`src/rtl/muldiv_unit_if.sv`:
```
// Request/response bundle between the execute stage and the multiply/divide unit.
// The core is the master; the unit is the slave.
interface muldiv_unit_if #(
  parameter int WIDTH = 32
);
  logic             start;
  logic [2:0]       op;
  logic [WIDTH-1:0] src_a;
  logic [WIDTH-1:0] src_b;
  logic             busy;
  logic             done;
  logic [WIDTH-1:0] hi;
  logic [WIDTH-1:0] lo;

  modport master (
    output start, op, src_a, src_b,
    input  busy, done, hi, lo
  );

  modport slave (
    input  start, op, src_a, src_b,
    output busy, done, hi, lo
  );
endinterface

```
`src/rtl/muldiv_unit.sv`:
```
// Iterative multiply/divide unit with HI/LO registers.
// Each op runs one bit per cycle on magnitudes; signs are restored in FIX.
module muldiv_unit #(
  parameter  int WIDTH = 32,
  localparam int CNT_W = $clog2(WIDTH) + 1
) (
  input  logic         clk,
  input  logic         reset,
  muldiv_unit_if.slave bus
);
  typedef enum logic [1:0] {IDLE, ITER, FIX} state_t;

  state_t             state_q, state_d;
  logic [CNT_W-1:0]   cnt_q, cnt_d;
  logic [2*WIDTH-1:0] acc_q, acc_d;
  logic [WIDTH-1:0]   b_q, b_d;
  logic [WIDTH-1:0]   a_raw_q, a_raw_d;
  logic [WIDTH-1:0]   hi_q, hi_d;
  logic [WIDTH-1:0]   lo_q, lo_d;
  logic               is_div_q, is_div_d;
  logic               neg_q, neg_d;
  logic               rem_neg_q, rem_neg_d;
  logic               div_zero_q, div_zero_d;
  logic               done_q, done_d;

  logic             signed_op, a_neg, b_neg;
  logic [WIDTH-1:0] a_mag, b_mag;

  // MULT and DIV have op[0] clear; MULTU and DIVU have it set.
  assign signed_op = ~bus.op[0];
  assign a_neg     = signed_op & bus.src_a[WIDTH-1];
  assign b_neg     = signed_op & bus.src_b[WIDTH-1];
  assign a_mag     = a_neg ? -bus.src_a : bus.src_a;
  assign b_mag     = b_neg ? -bus.src_b : bus.src_b;

  // Shift-add step: acc holds {partial product, remaining multiplier bits}.
  logic [WIDTH:0]     mul_sum;
  logic [2*WIDTH-1:0] mul_next;
  assign mul_sum  = {1'b0, acc_q[2*WIDTH-1:WIDTH]} + {1'b0, (acc_q[0] ? b_q : {WIDTH{1'b0}})};
  assign mul_next = {mul_sum, acc_q[WIDTH-1:1]};

  // Restoring step: acc holds {remainder, dividend bits shifting into quotient}.
  // When the trial subtraction succeeds the true difference fits in WIDTH bits.
  logic [WIDTH:0]     rem_sh;
  logic               div_ge;
  logic [WIDTH-1:0]   rem_diff;
  logic [2*WIDTH-1:0] div_next;
  assign rem_sh   = {acc_q[2*WIDTH-1:WIDTH], acc_q[WIDTH-1]};
  assign div_ge   = rem_sh[WIDTH] | (rem_sh[WIDTH-1:0] >= b_q);
  assign rem_diff = rem_sh[WIDTH-1:0] - b_q;
  assign div_next = {(div_ge ? rem_diff : rem_sh[WIDTH-1:0]), acc_q[WIDTH-2:0], div_ge};

  logic [2*WIDTH-1:0] prod_fix;
  logic [WIDTH-1:0]   quot_fix, rem_fix;
  assign prod_fix = neg_q ? -acc_q : acc_q;
  assign quot_fix = neg_q ? -acc_q[WIDTH-1:0] : acc_q[WIDTH-1:0];
  assign rem_fix  = rem_neg_q ? -acc_q[2*WIDTH-1:WIDTH] : acc_q[2*WIDTH-1:WIDTH];

  always_comb begin
    state_d    = state_q;
    cnt_d      = cnt_q;
    acc_d      = acc_q;
    b_d        = b_q;
    a_raw_d    = a_raw_q;
    hi_d       = hi_q;
    lo_d       = lo_q;
    is_div_d   = is_div_q;
    neg_d      = neg_q;
    rem_neg_d  = rem_neg_q;
    div_zero_d = div_zero_q;
    done_d     = 1'b0;

    case (state_q)
      IDLE: begin
        if (bus.start) begin
          case (bus.op)
            3'd0, 3'd1, 3'd2, 3'd3: begin
              is_div_d   = bus.op[1];
              neg_d      = a_neg ^ b_neg;
              rem_neg_d  = a_neg;
              div_zero_d = (bus.src_b == '0);
              a_raw_d    = bus.src_a;
              b_d        = b_mag;
              acc_d      = {{WIDTH{1'b0}}, a_mag};
              cnt_d      = CNT_W'(WIDTH);
              state_d    = ITER;
            end
            3'd4:    hi_d = bus.src_a;
            3'd5:    lo_d = bus.src_a;
            default: ;
          endcase
        end
      end
      ITER: begin
        acc_d = is_div_q ? div_next : mul_next;
        cnt_d = cnt_q - CNT_W'(1);
        if (cnt_q == CNT_W'(1)) begin
          state_d = FIX;
        end
      end
      FIX: begin
        if (!is_div_q) begin
          {hi_d, lo_d} = prod_fix;
        end else if (div_zero_q) begin
          lo_d = {WIDTH{1'b1}};
          hi_d = a_raw_q;
        end else begin
          lo_d = quot_fix;
          hi_d = rem_fix;
        end
        done_d  = 1'b1;
        state_d = IDLE;
      end
      default: state_d = IDLE;
    endcase
  end

  always_ff @(posedge clk) begin
    if (reset) begin
      state_q    <= IDLE;
      cnt_q      <= '0;
      acc_q      <= '0;
      b_q        <= '0;
      a_raw_q    <= '0;
      hi_q       <= '0;
      lo_q       <= '0;
      is_div_q   <= 1'b0;
      neg_q      <= 1'b0;
      rem_neg_q  <= 1'b0;
      div_zero_q <= 1'b0;
      done_q     <= 1'b0;
    end else begin
      state_q    <= state_d;
      cnt_q      <= cnt_d;
      acc_q      <= acc_d;
      b_q        <= b_d;
      a_raw_q    <= a_raw_d;
      hi_q       <= hi_d;
      lo_q       <= lo_d;
      is_div_q   <= is_div_d;
      neg_q      <= neg_d;
      rem_neg_q  <= rem_neg_d;
      div_zero_q <= div_zero_d;
      done_q     <= done_d;
    end
  end

  assign bus.busy = (state_q != IDLE);
  assign bus.done = done_q;
  assign bus.hi   = hi_q;
  assign bus.lo   = lo_q;
endmodule

```
`src/flat_wrapper.sv`:
```
// flat-port wrapper written by rule: the top's interface ports become plain ports
module muldiv_unit_flat 
#(
  parameter  int WIDTH = 32,
  localparam int CNT_W = $clog2(WIDTH) + 1
)
  (clk, reset, bus_start, bus_op, bus_src_a, bus_src_b, bus_busy, bus_done, bus_hi, bus_lo);
  muldiv_unit_if #(.WIDTH(WIDTH)) bus_i ();
  input  logic clk;
  input  logic reset;
  input wire logic [$bits(bus_i.start)-1:0] bus_start;
  input wire logic [$bits(bus_i.op)-1:0] bus_op;
  input wire logic [$bits(bus_i.src_a)-1:0] bus_src_a;
  input wire logic [$bits(bus_i.src_b)-1:0] bus_src_b;
  output wire logic [$bits(bus_i.busy)-1:0] bus_busy;
  output wire logic [$bits(bus_i.done)-1:0] bus_done;
  output wire logic [$bits(bus_i.hi)-1:0] bus_hi;
  output wire logic [$bits(bus_i.lo)-1:0] bus_lo;
  assign bus_i.start = bus_start;
  assign bus_i.op = bus_op;
  assign bus_i.src_a = bus_src_a;
  assign bus_i.src_b = bus_src_b;
  assign bus_busy = bus_i.busy;
  assign bus_done = bus_i.done;
  assign bus_hi = bus_i.hi;
  assign bus_lo = bus_i.lo;
  muldiv_unit #(.WIDTH(WIDTH)) u_core (.clk(clk), .reset(reset), .bus(bus_i));
endmodule
```
`config.mk`:
```
export PLATFORM = ihp-sg13g2
export DESIGN_NAME = muldiv_unit_flat
export DESIGN_NICKNAME = d
export VERILOG_FILES = /design/src/rtl/muldiv_unit_if.sv /design/src/rtl/muldiv_unit.sv /design/src/flat_wrapper.sv
export SDC_FILE = /design/constraint.sdc
export NUM_CORES = 1
export LEC_CHECK = 0
export BUFFER_PORTS_ARGS = -buffer_cell sg13g2_buf_4
export CORE_MARGIN = 24
export CORE_UTILIZATION = 55
export CTS_CLUSTER_DIAMETER = 100
export DETAILED_ROUTE_END_ITERATION = 10
export PLACE_DENSITY = 0.8
export SETUP_SLACK_MARGIN = 0.15
export SLEW_MARGIN = 40
export SYNTH_ARGS = -nofsm -noshare
export SYNTH_HDL_FRONTEND = slang
export SYNTH_SLANG_ARGS = --single-unit
```
`constraint.sdc`:
```
create_clock -name clk -period 3.3 [get_ports clk]
set_input_delay 0.33 -clock clk [delete_from_list [all_inputs] [get_ports clk]]
set_output_delay 0.33 -clock clk [all_outputs]
set_load 0.05 [all_outputs]
```
Word level (Yosys, flattened, before mapping):

Cells that the tools add are included.

* add/sub/neg operators: 8
* magnitude comparators: 1
* equal/unequal tests: 13
* mux-type cells: 29
* bitwise logic cells: 5
* reduce and logical (&&, ||, !) cells: 12

Operators by type and width (count)
* 2-to-1 mux 32 bit: 14
* 2-to-1 mux 64 bit: 4
* negator 32 bit: 4
* case mux 32 bit (2 select lines): 2
* case mux 64 bit (2 select lines): 1
* negator 64 bit: 1
* adder 32 x 32 -> 33 bit: 1
* greater-or-equal comparator 32 bit: 1
* zero test 32 bit: 1
* subtractor 32 bit: 1
* AND reduction 3 bit: 5
* 2-to-1 mux 6 bit: 2
* case mux 6 bit (2 select lines): 1
* inequality test 2 bit (second input constant): 4
* == test 3 x 2 -> 1 bit (second input constant): 2
* == test 3 bit (second input constant): 2
* == test 6 x 1 -> 1 bit (second input constant): 1
* 2-to-1 mux 2 bit: 3
* nonzero test 2 bit: 3
* subtractor 6 x 1 -> 6 bit (second input constant): 1
* case mux 2 bit (2 select lines): 1
* OR reduction 4 bit: 1
* == test 3 x 1 -> 1 bit (second input constant): 1
* zero test 3 bit: 1
* other kinds (9): 10

* register bits after elaboration: 205
* input bits: 70
* word-level logic and storage cells: 80

Depth between registers and ports, before layout:

Gate-level depths: netlist of run 1.

* depth after elaboration: 6
* depth in mapped cells: 21

Worst setup path before layout of run 1:

Ideal clock, no wire load.

* path kind: input to register
* from: in bus_src_a[0]
* to: reg u_core.acc_q[30]
* setup time: 0.128 ns
* data arrival time: 2.316 ns
* data required time: 3.172 ns
* setup slack: 0.856 ns
* cell stages on the path: 15
* path buffers: 3
* cells stage by stage: buf_4 -> nor4_2 -> nand4_1 -> nor4_2 -> nand4_1 -> or4_1 -> or4_1 -> buf_4 -> or4_1 -> or2_1 -> buf_4 -> nor3_2 -> mux2_1 -> o21ai_1 -> a21oi_1

* longest elaborated chain between the ends: 5

Ends and longest elaborated chain
* start, declared: line flat_wrapper.sv:13 `input wire logic [$bits(bus_i.src_a)-1:0] bus_src_a;`
* negator 32 bit: line muldiv_unit.sv:33 `assign a_mag = a_neg ? -bus.src_a : bus.src_a;`
* 2-to-1 mux 32 bit: line muldiv_unit.sv:33
* 2-to-1 mux 64 bit: line muldiv_unit.sv:76 `case (bus.op)`
* 2-to-1 mux 64 bit: line muldiv_unit.sv:75 `if (bus.start) begin`
* case mux 64 bit (2 select lines): line muldiv_unit.sv:73 `case (state_q)`
* end signal, assigned: line muldiv_unit.sv:122 `acc_q <= '0;`
* end signal, assigned: line muldiv_unit.sv:135 `acc_q <= acc_d;`
* end, declared: line muldiv_unit.sv:15 `logic [2*WIDTH-1:0] acc_q, acc_d;`

Every way passes these cells. The select of a mux whose other input is x is not followed.
A chain may end at the register's enable or synchronous reset.

Final worst setup path of run 1:

* from: reg u_core.acc_q[0]
* to: reg u_core.acc_q[60]

* longest elaborated chain between the ends: 4

Ends and longest elaborated chain
* 2-to-1 mux 32 bit: line muldiv_unit.sv:39 `assign mul_sum = {1'b0, acc_q[2*WIDTH-1:WIDTH]} + {1'b0, (acc_q[0] ? b_q : {WIDTH{1'b0}})};`
* adder 32 x 32 -> 33 bit: line muldiv_unit.sv:39
* 2-to-1 mux 64 bit: line muldiv_unit.sv:95 `acc_d = is_div_q ? div_next : mul_next;`
* case mux 64 bit (2 select lines): line muldiv_unit.sv:73

Every way passes these cells.

==> metrics.txt, run 1 <==
Initial Util 0.559; drc violations 0; CP required 3.49 ns; final hold violations 0; mean area per synthesized cell 12.4 um2; Area contributors post-synth dfrbpq_1, o21ai_1, a21oi_1, buf_1, xnor2_1; Clock Latency Late Sink 0.32 ns; Clock Sinks 205; die height 294 um; share of cells above drive strength 1 0.0650; kind of critical path flip-flop to flip-flop; most frequent cells in the layout o21ai_1, a21oi_1, buf_1, nand2_1, nor2_1; total CTS buffers 31; worst clock skew 0.0117 ns; commonest non-fill, non-tap cell in the layout o21ai_1; Taps Inserted 0; synthesized area 33,200 um2; Main synth FF type dfrbpq_1; Reg area 10,000 um2; Vias 20,099; CTS tree done; Routed Antenna Nets 0; Yosys top cell area share 0.302; GRT busiest layer Metal2; Slew @ Worst Pin 0.662 ns; largest net degree at the start of global routing 9; Startpoint Class flip-flop; number of global-route vias before repair 18,707; global-route wire length before repair 130 mm; Die Width 294 um; min Tclk post-route 2.93 ns; PortBufs 135; initial antenna violation count 0; final net count 3,024; Synth area leader dfrbpq_1; Post-Syn Instances 2,677; FMAX 0.341 GHz; CTS Root Cell buf_8; core region area 59,500 um2; RSZ-0062 raised after global routing yes; CP endpoint kind flip-flop; Yosys warnings 1; PwrDens 183 nW/um2; post-synth cell types 33; GR Util Metal2 0.325; Final TNS setup 0 ns; crit path DAT 3.13 ns; full die area 86,300 um2; multiplexer share of the synthesized area 0.00710; Filler cells 3,237; Finish-stage setup viols 0; Std-Cell Rows 64; total congestion overflow 0; 1st-iter DRT viols 1,906; Reg clk slew, reported paths 0.03 ns; # diodes 0; # H-tree levels 2; WL/cell 28.7 um; All-Layer GR Usage 0.126; hold slack final 0.214 ns; Metal4 usage 0.0132; simple-gate share of the synthesized area 0.253; sequential area share after synthesis 0.302; Longest Clk Path Bufs 3; Crit Path Max Fanout 8; Peak VDD IR 0.00576 V; post-synthesis xor/xnor area fraction 0.0904; crit share post-route 0.889; status completed; max cap viols 0; largest family of logic cells by synthesized area simple AND/OR/NAND/NOR gates; IO Count 136; WL final 84.9 mm; area of the multi-input gates 19,700 um2; Via density 6.80; Leakage 1570 nW; DP HPWL 68.4 mm; post-synthesis register bit count 205; max-fanout violation count 0; drt pass-1 iters 5; final slew viol count 0; hold crit path type input port to flip-flop; GP Congestion 0.571; relative slew slack 0.736; Metal3 Usage GRT 0.182; area growth from synthesis to layout 11.8%; Compound-Gate Fraction of Synth Area 0.242
-- synth_stat cells (44+ instances only) --
cell type	n
nor2b_1	45
xor2_1	71
a22oi_1	66
inv_1	88
dfrbpq_1	205
nand2b_1	120
or2_1	44
nor3_1	98
nor2_1	206
a21oi_1	284
nand2_1	253
o21ai_1	354
nand3_1	60
a221oi_1	69
xnor2_1	136
buf_1	316
-- power breakdown --
| part | total [mW] | switching (mW) | internal (mW) |
|---|---|---|---|
| Combinational | 1.05 | 0.657 | 0.395 |
| Sequential | 3.62 | 0.0996 | 3.52 |
| Clock | 2.14 | 0.776 | 1.36 |
| Total | 6.81 | 1.53 | 5.27 |
-- repair_timing --
| action | in CTS | in global routing |
|---|---|---|
| hold buffers | 0 | 0 |
| endpoints found under the setup margin | 0 | 32 |
| gates resized for setup | 0 | 1 |
| setup buffers | 0 | 7 |
-- worst max-delay path: stages (launching register included) --
cell,delay [ns]
dfrbpq_1,0.32
buf_2,0.19
buf_2,0.14
buf_1,0.17
nand2_1,0.17
a221oi_1,0.18
nand3_1,0.21
or2_1,0.21
nor2_1,0.14
a221oi_1,0.13
o21ai_1,0.18
or2_1,0.17
a221oi_1,0.09
a221oi_1,0.20
mux2_1,0.20
or3_1,0.12
-- per-layer routing --
| metal | wire length [um] | vias to the layer above |
|---|---|---|
| Metal5 | 211 | - |
| Metal4 | 8630 | 42 |
| Metal3 | 34700 | 1281 |
| Metal2 | 41400 | 9206 |
| Metal1 | - | 9570 |
-- worst paths after layout --
path | startpoint | to | slack, ns | depth (start not counted)
worst min register to register | u_core.a_raw_q[0] | u_core.a_raw_q[0] | 0.30 | 2
worst max-delay path | u_core.acc_q[0] | u_core.acc_q[60] | 0.37 | 15
worst min-delay path | bus_src_a[18] | u_core.a_raw_q[18] | 0.21 | 3
worst max register to register | u_core.acc_q[0] | u_core.acc_q[60] | 0.37 | 15
-- area by class of cell --
class,count,share of cell area
Sequential cell,205,0.270
Clock buffer,34,0.0380
Tie cell,205,0.0401
Multi-Input combinational cell,2007,0.530
Timing Repair Buffer,412,0.108
Inverter,92,0.0137
-- cells by family after synthesis --
kind of cell | after synthesis
other | 1
xor gates and xnor gates | 207
and+or+nand+nor | 973
muxes | 13
buffers and inverters | 464
DFF | 205
AOI/OAI and AO/OA | 814
-- through the flow --
stage / setup WS (ns) / instances / cell area (um2) / total power, mW / util
2_1_floorplan: 0.856 / 2881 / 34700 / 4.38 / -
3_3_place_gp: 0.416 / 2914 / 35700 / 4.63 / 0.600
3_5_place_dp: 0.266 / 2914 / 35700 / 4.66 / 0.600
4_1_cts: 0.236 / 2948 / 37100 / 6.78 / 0.624
5_1_grt: 0.126 / 2955 / 37100 / 7.00 / 0.625
6_report: 0.366 / 2955 / 37100 / 6.81 / 0.625
-- flip-flops by register name (all words and copies together), names as in the netlist --
| signal | flops |
|---|---|
| u_core.a_raw_q | 32 |
| u_core.bus.lo | 32 |
| u_core.div_zero_q | 1 |
| u_core.bus.hi | 32 |
| u_core.rem_neg_q | 1 |
| u_core.acc_q | 64 |
| u_core.is_div_q | 1 |
| u_core.state_q | 2 |
| u_core.neg_q | 1 |
| u_core.bus.done | 1 |
| u_core.b_q | 32 |
| u_core.cnt_q | 6 |
Note: power is estimated with default switching activity, not from simulation.
==> run 2: changes to the inputs <==
- CORE_ASPECT_RATIO: default -> 0.8
==> metrics.txt, run 2 (synthesis gave the netlist of run 1 again) <==
final net count 3,018 (was 3,024); crit share post-route 0.904 (was 0.889); # H-tree levels 2 (unchanged); Logic pwr share 0.155 (about the same); min Tclk post-route 2.98 ns (was 2.93 ns); total CTS buffers 31 (unchanged); WL final 85.8 mm (was 84.9 mm); Reg power frac 0.531 (was 0.532); full die area 86,500 um2 (was 86,300 um2); kind of critical path flip-flop to flip-flop (unchanged); Biggest register u_core.acc_q (unchanged); # diodes 0 (unchanged); Longest Clk Path Bufs 3 (unchanged); Sw Share 0.230 (was 0.225); area of the multi-input gates 19,700 um2 (unchanged); Taps Inserted 0 (unchanged); number of global-route vias before repair 18,959 (was 18,707); IO Count 136 (unchanged); global-route wire length before repair 131 mm (was 130 mm); total net switching power 1.57 mW (was 1.53 mW); Int Pwr 5.25 mW (was 5.27 mW); CTS Root Cell buf_8 (unchanged); Startpoint Class flip-flop (unchanged); status completed (unchanged); reg2reg end u_core.acc_q[40] (was u_core.acc_q[60]); CP endpoint kind flip-flop (unchanged); drt pass-1 iters 5 (unchanged); max-fanout violation count 0 (unchanged); CTS Hold Bufs 0 (unchanged); Slew @ Worst Pin 0.905 ns (was 0.662 ns); Routed Antenna Nets 0 (unchanged); Clock Latency Late Sink 0.32 ns (about the same); reg-to-reg startpoint u_core.b_q[0] (was u_core.acc_q[0]); Post-Layout Inst Area 37,100 um2 (about the same); critical path's slowest cell a221oi_1 (was dfrbpq_1); PortBufs 135 (unchanged); initial antenna violation count 0 (unchanged); Die Width 323 um (was 294 um); Via density 6.66 (was 6.80); All-Layer GR Usage 0.125 (was 0.126); CP cell instances nor2b_1 -> a221oi_1 -> o21ai_1 -> a21oi_1 -> or3_1 -> a221oi_1 -> a21oi_1 -> a21o_1 -> a22oi_1 -> buf_8 -> buf_1 -> nor3_1 -> xnor2_1 -> o21ai_1 (was buf_2 -> buf_2 -> buf_1 -> nand2_1 -> a221oi_1 -> nand3_1 -> or2_1 -> nor2_1 -> a221oi_1 -> o21ai_1 -> or2_1 -> a221oi_1 -> a221oi_1 -> mux2_1 -> or3_1); CP Depth 14 (was 15); Pwr Total 6.82 mW (was 6.81 mW); 1st-iter DRT viols 1,552 (was 1,906); FMAX 0.335 GHz (was 0.341 GHz); CP required 3.49 ns (about the same); share of cells above drive strength 1 0.0624 (was 0.0650); RSZ-0062 raised after global routing no (was yes); Placed Area 35,600 um2 (was 35,700 um2); die height 268 um (was 294 um); GP Congestion 0.566 (was 0.571); largest net degree at the start of global routing 9 (unchanged); most frequent cells in the layout o21ai_1, a21oi_1, buf_1, nand2_1, nor2_1 (unchanged); max cap viols 0 (unchanged); CP bufs+invs 2 (was 3); commonest non-fill, non-tap cell in the layout o21ai_1 (unchanged); worst clock skew 0.0118 ns (was 0.0117 ns); CTS tree done (unchanged); Clock Power Share 0.314 (about the same); max reg flops 64 (unchanged); total congestion overflow 0 (unchanged); relative slew slack 0.639 (was 0.736); Reg clk slew, reported paths 0.03 ns (about the same); Place WS 0.415 ns (was 0.266 ns); Finish-stage setup viols 0 (unchanged); hold crit path type input port to flip-flop (unchanged); slowest stage delay, CP 0.28 ns (was 0.32 ns); Peak VDD IR 0.00419 V (was 0.00576 V); WL/cell 29.1 um (was 28.7 um); crit path DAT 3.17 ns (was 3.13 ns); Filler cells 3,212 (was 3,237); core region area 59,200 um2 (was 59,500 um2); drc violations 0 (unchanged); Final TNS setup 0 ns (unchanged); hold_sp bus_src_b[0] (was bus_src_a[18]); flop2flop setup slack 0.32 ns (was 0.37 ns); Crit path max-delay family compound AO/OA/AOI/OAI gates (was simple AND/OR/NAND/NOR gates); area growth from synthesis to layout 11.6% (was 11.8%); Crit Path Max Fanout 8 (unchanged); Std-Cell Rows 57 (was 64); Setup WS post-layout 0.318 ns (was 0.366 ns); Initial Util 0.562 (was 0.559); crit path launch u_core.b_q[0] (was u_core.acc_q[0]); DP HPWL 69.0 mm (was 68.4 mm); final slew viol count 0 (unchanged); PwrDens 184 nW/um2 (was 183 nW/um2); CTS resizes 0 (unchanged); critical path endpoint u_core.acc_q[40] (was u_core.acc_q[60]); Leakage 1560 nW (was 1570 nW); final hold violations 0 (unchanged); Reg area 10,000 um2 (unchanged); Clock Sinks 205 (unchanged); Vias 19,640 (was 20,099); worst reg2reg path depth 14 (was 15)
-- run 2: power groups by stage --
stage	sequential [mW]	clock (mW)	combinational (mW)
after global routing	3.63	2.23	1.15
after detailed placement	3.65	0	1.02
after global placement	3.65	0	0.991
final	3.62	2.14	1.06
after floorplan	3.61	0	0.771
after CTS	3.62	2.14	1.03
-- run 2: stage by stage --
stage / std cells / util / hold WS, ns
global route: 2950 / 0.627 / 0.173
finish: 2950 / 0.627 / 0.203
global placement: 2909 / 0.603 / 0.289
CTS: 2944 / 0.626 / 0.174
floorplan: 2881 / - / 0.276
detailed placement: 2909 / 0.603 / 0.294
-- run 2: timing repair --
item | CTS | global route
setup buffers | 0 | 6
endpoints found under the setup margin | 0 | 6
hold endpoints to repair | 0 | 0
-- run 2: per-layer routing --
layer	wire, um	part of all wire	track usage
Metal4	5260	0.061	0.00422
Metal5	214	0.0025	0
Metal2	38500	0.45	0.276
Metal3	41800	0.49	0.223
-- run 2: worst min-delay path by stage --
stage / endpoint / slack (ns) / cells after the start
6_report: u_core.b_q[0] / 0.20 / 3
2_1_floorplan: u_core.a_raw_q[25] / 0.28 / 2
3_5_place_dp: u_core.a_raw_q[18] / 0.29 / 2
4_1_cts: u_core.a_raw_q[27] / 0.17 / 3
3_3_place_gp: u_core.a_raw_q[0] / 0.29 / 2
5_1_grt: u_core.a_raw_q[27] / 0.17 / 3
-- run 2: cell type report --
cell class                      instances  area share
Sequential cell                       205       0.271
Multi-Input combinational cell       2007       0.531
Clock buffer                           33      0.0374
Inverter                               92      0.0137
Tie cell                              205      0.0401
Timing Repair Buffer                  406       0.107
Clock inverter                          2    0.000342
-- run 2: worst register-to-register path: cells and delay by family, from the launching register on --
kind | cells | stage delay [ns]
xor gates and xnor gates | 1 | 0.11
and+or+nand+nor | 3 | 0.56
DFF | 1 | 0.25
AOI/OAI and AO/OA | 8 | 1.60
buffers and inverters | 2 | 0.33
==> run 3: changes to the inputs <==
- BUFFER_PORTS_ARGS: -buffer_cell sg13g2_buf_4 -> -buffer_cell sg13g2_buf_2
==> metrics.txt, run 3 (synthesis gave the netlist of run 1 again) <==
status completed (unchanged); Finish-stage setup viols 0 (unchanged); Peak VDD IR 0.00538 V (was 0.00419 V); Via density 6.71 (was 6.66); commonest non-fill, non-tap cell in the layout o21ai_1 (unchanged); crit path DAT 3.06 ns (was 3.17 ns); die height 268 um (unchanged); Initial Util 0.562 (unchanged); Final TNS setup 0 ns (unchanged); CTS resizes 0 (unchanged); largest net degree at the start of global routing 9 (unchanged); relative slew slack 0.782 (was 0.639); final net count 3,011 (was 3,018); # H-tree levels 2 (unchanged); total CTS buffers 31 (unchanged); hold_sp bus_src_a[20] (was bus_src_b[0]); full die area 86,500 um2 (unchanged); global-route wire length before repair 129 mm (was 131 mm); Filler cells 3,182 (was 3,212); worst clock skew 0.0141 ns (was 0.0118 ns); 1st-iter DRT viols 1,425 (was 1,552); CP endpoint kind flip-flop (unchanged); # diodes 0 (unchanged); Vias 19,747 (was 19,640); most frequent cells in the layout o21ai_1, a21oi_1, buf_1, nand2_1, nor2_1 (unchanged); max reg flops 64 (unchanged); All-Layer GR Usage 0.123 (was 0.125); Reg clk slew, reported paths 0.03 ns (about the same); Std-Cell Rows 57 (unchanged); DR WL Metal3 41.2 mm (was 41.8 mm); area growth from synthesis to layout 9.19% (was 11.6%); reg-to-reg startpoint u_core.acc_q[0] (was u_core.b_q[0]); Reg power frac 0.535 (was 0.531); min Tclk post-route 2.87 ns (was 2.98 ns); Setup WS post-layout 0.430 ns (was 0.318 ns); max-fanout violation count 0 (unchanged); GP Congestion 0.558 (was 0.566); core region area 59,200 um2 (unchanged); Taps Inserted 0 (unchanged); crit share post-route 0.870 (was 0.904); total net switching power 1.56 mW (was 1.57 mW); number of global-route vias before repair 18,984 (was 18,959); CTS Hold Bufs 0 (unchanged); CP required 3.49 ns (about the same); RSZ-0062 raised after global routing no (unchanged); Die Width 323 um (unchanged); max cap viols 0 (unchanged); FMAX 0.348 GHz (was 0.335 GHz); drt pass-1 iters 5 (unchanged); crit path launch u_core.acc_q[0] (was u_core.b_q[0]); Place WS 0.454 ns (was 0.415 ns); Int Pwr 5.22 mW (was 5.25 mW); final slew viol count 0 (unchanged); total congestion overflow 0 (unchanged); Biggest register u_core.acc_q (unchanged); drc violations 0 (unchanged); hold crit path type input port to flip-flop (unchanged); Clock Sinks 205 (unchanged); PortBufs 135 (unchanged); WL final 84.3 mm (was 85.8 mm); Leakage 1600 nW (was 1560 nW); DP HPWL 68.2 mm (was 69.0 mm); kind of critical path flip-flop to flip-flop (unchanged); final hold violations 0 (unchanged); Slew @ Worst Pin 0.547 ns (was 0.905 ns); Clock Latency Late Sink 0.33 ns (was 0.32 ns); Sw Share 0.230 (about the same); WL/cell 28.6 um (was 29.1 um); wire length on Metal2 37.3 mm (was 38.5 mm); CTS Root Cell buf_8 (unchanged); Startpoint Class flip-flop (unchanged); Longest Clk Path Bufs 3 (unchanged); PwrDens 187 nW/um2 (was 184 nW/um2); Clock Power Share 0.314 (about the same); hold slack final 0.219 ns (was 0.203 ns); Logic pwr share 0.151 (was 0.155); initial antenna violation count 0 (unchanged); Metal4 wire len 5.34 mm (was 5.26 mm); post-CTS setup repair buffer count 0 (unchanged); IO Count 136 (unchanged); CTS tree done (unchanged); Crit Path Max Fanout 8 (unchanged); Routed Antenna Nets 0 (unchanged); share of cells above drive strength 1 0.0629 (was 0.0624)
-- run 3: changes by cell type in the layout (fill, tap and decap cells not counted) --
cell,previous run,this run
buf_2,3,140
buf_4,135,1
buf_1,266,258
buf_8,7,5
-- run 3: power by group through the flow --
stage          clock network (mW)  registers [mW]  logic [mW]
6_report                     2.13            3.63        1.02
5_1_grt                      2.21            3.64        1.11
4_1_cts                      2.11            3.62       0.993
3_5_place_dp                    0            3.65       0.986
3_3_place_gp                    0            3.65       0.958
2_1_floorplan                   0            3.61       0.771
-- run 3: worst paths after layout --
path                   endpoint  depth (start not counted)  slack (ns)
min reg2reg   u_core.a_raw_q[4]                          2        0.30
max reg2reg    u_core.acc_q[57]                         13        0.43
max            u_core.acc_q[57]                         13        0.43
min          u_core.a_raw_q[20]                          3        0.22
-- run 3: through the flow --
stage          power (mW)  utilization  instances  instance area, um2
2_1_floorplan        4.38            -       2881               34700
4_1_cts              6.73        0.613       2943               36300
5_1_grt              6.95        0.613       2943               36300
6_report             6.78        0.613       2943               36300
3_5_place_dp         4.64        0.590       2908               34900
3_3_place_gp         4.60        0.590       2908               34900
-- run 3: layer usage --
layer | up-vias | share of wire | GRT usage
Metal1 | 9549 | - | -
Metal2 | 9117 | 0.44 | 0.270
Metal3 | 1024 | 0.49 | 0.222
Metal4 | 57 | 0.063 | 0.00291
Metal5 | - | 0.0049 | 0.000357
-- run 3: final cells by class --
type	count	area [um2]	share of cell area
inverters	92	508	0.0140
clock inverters	2	12.7	0.000350
repair buffers	399	3160	0.0870
flip-flops and latches	205	10000	0.277
clock buffers	33	1390	0.0383
multi-input cells	2007	19700	0.543
tie cells	205	1490	0.0410
-- run 3: critical path, stage by stage, from the launching register on --
cell      delay (ns)
dfrbpq_1        0.32
buf_1           0.20
and2_1          0.16
xnor2_1         0.18
nor4_1          0.10
a21oi_1         0.11
nand3_1         0.11
a221oi_1        0.33
o21ai_1         0.21
a221oi_1        0.46
nand3b_1        0.21
xnor2_1         0.14
a221oi_1        0.15
o21ai_1         0.07
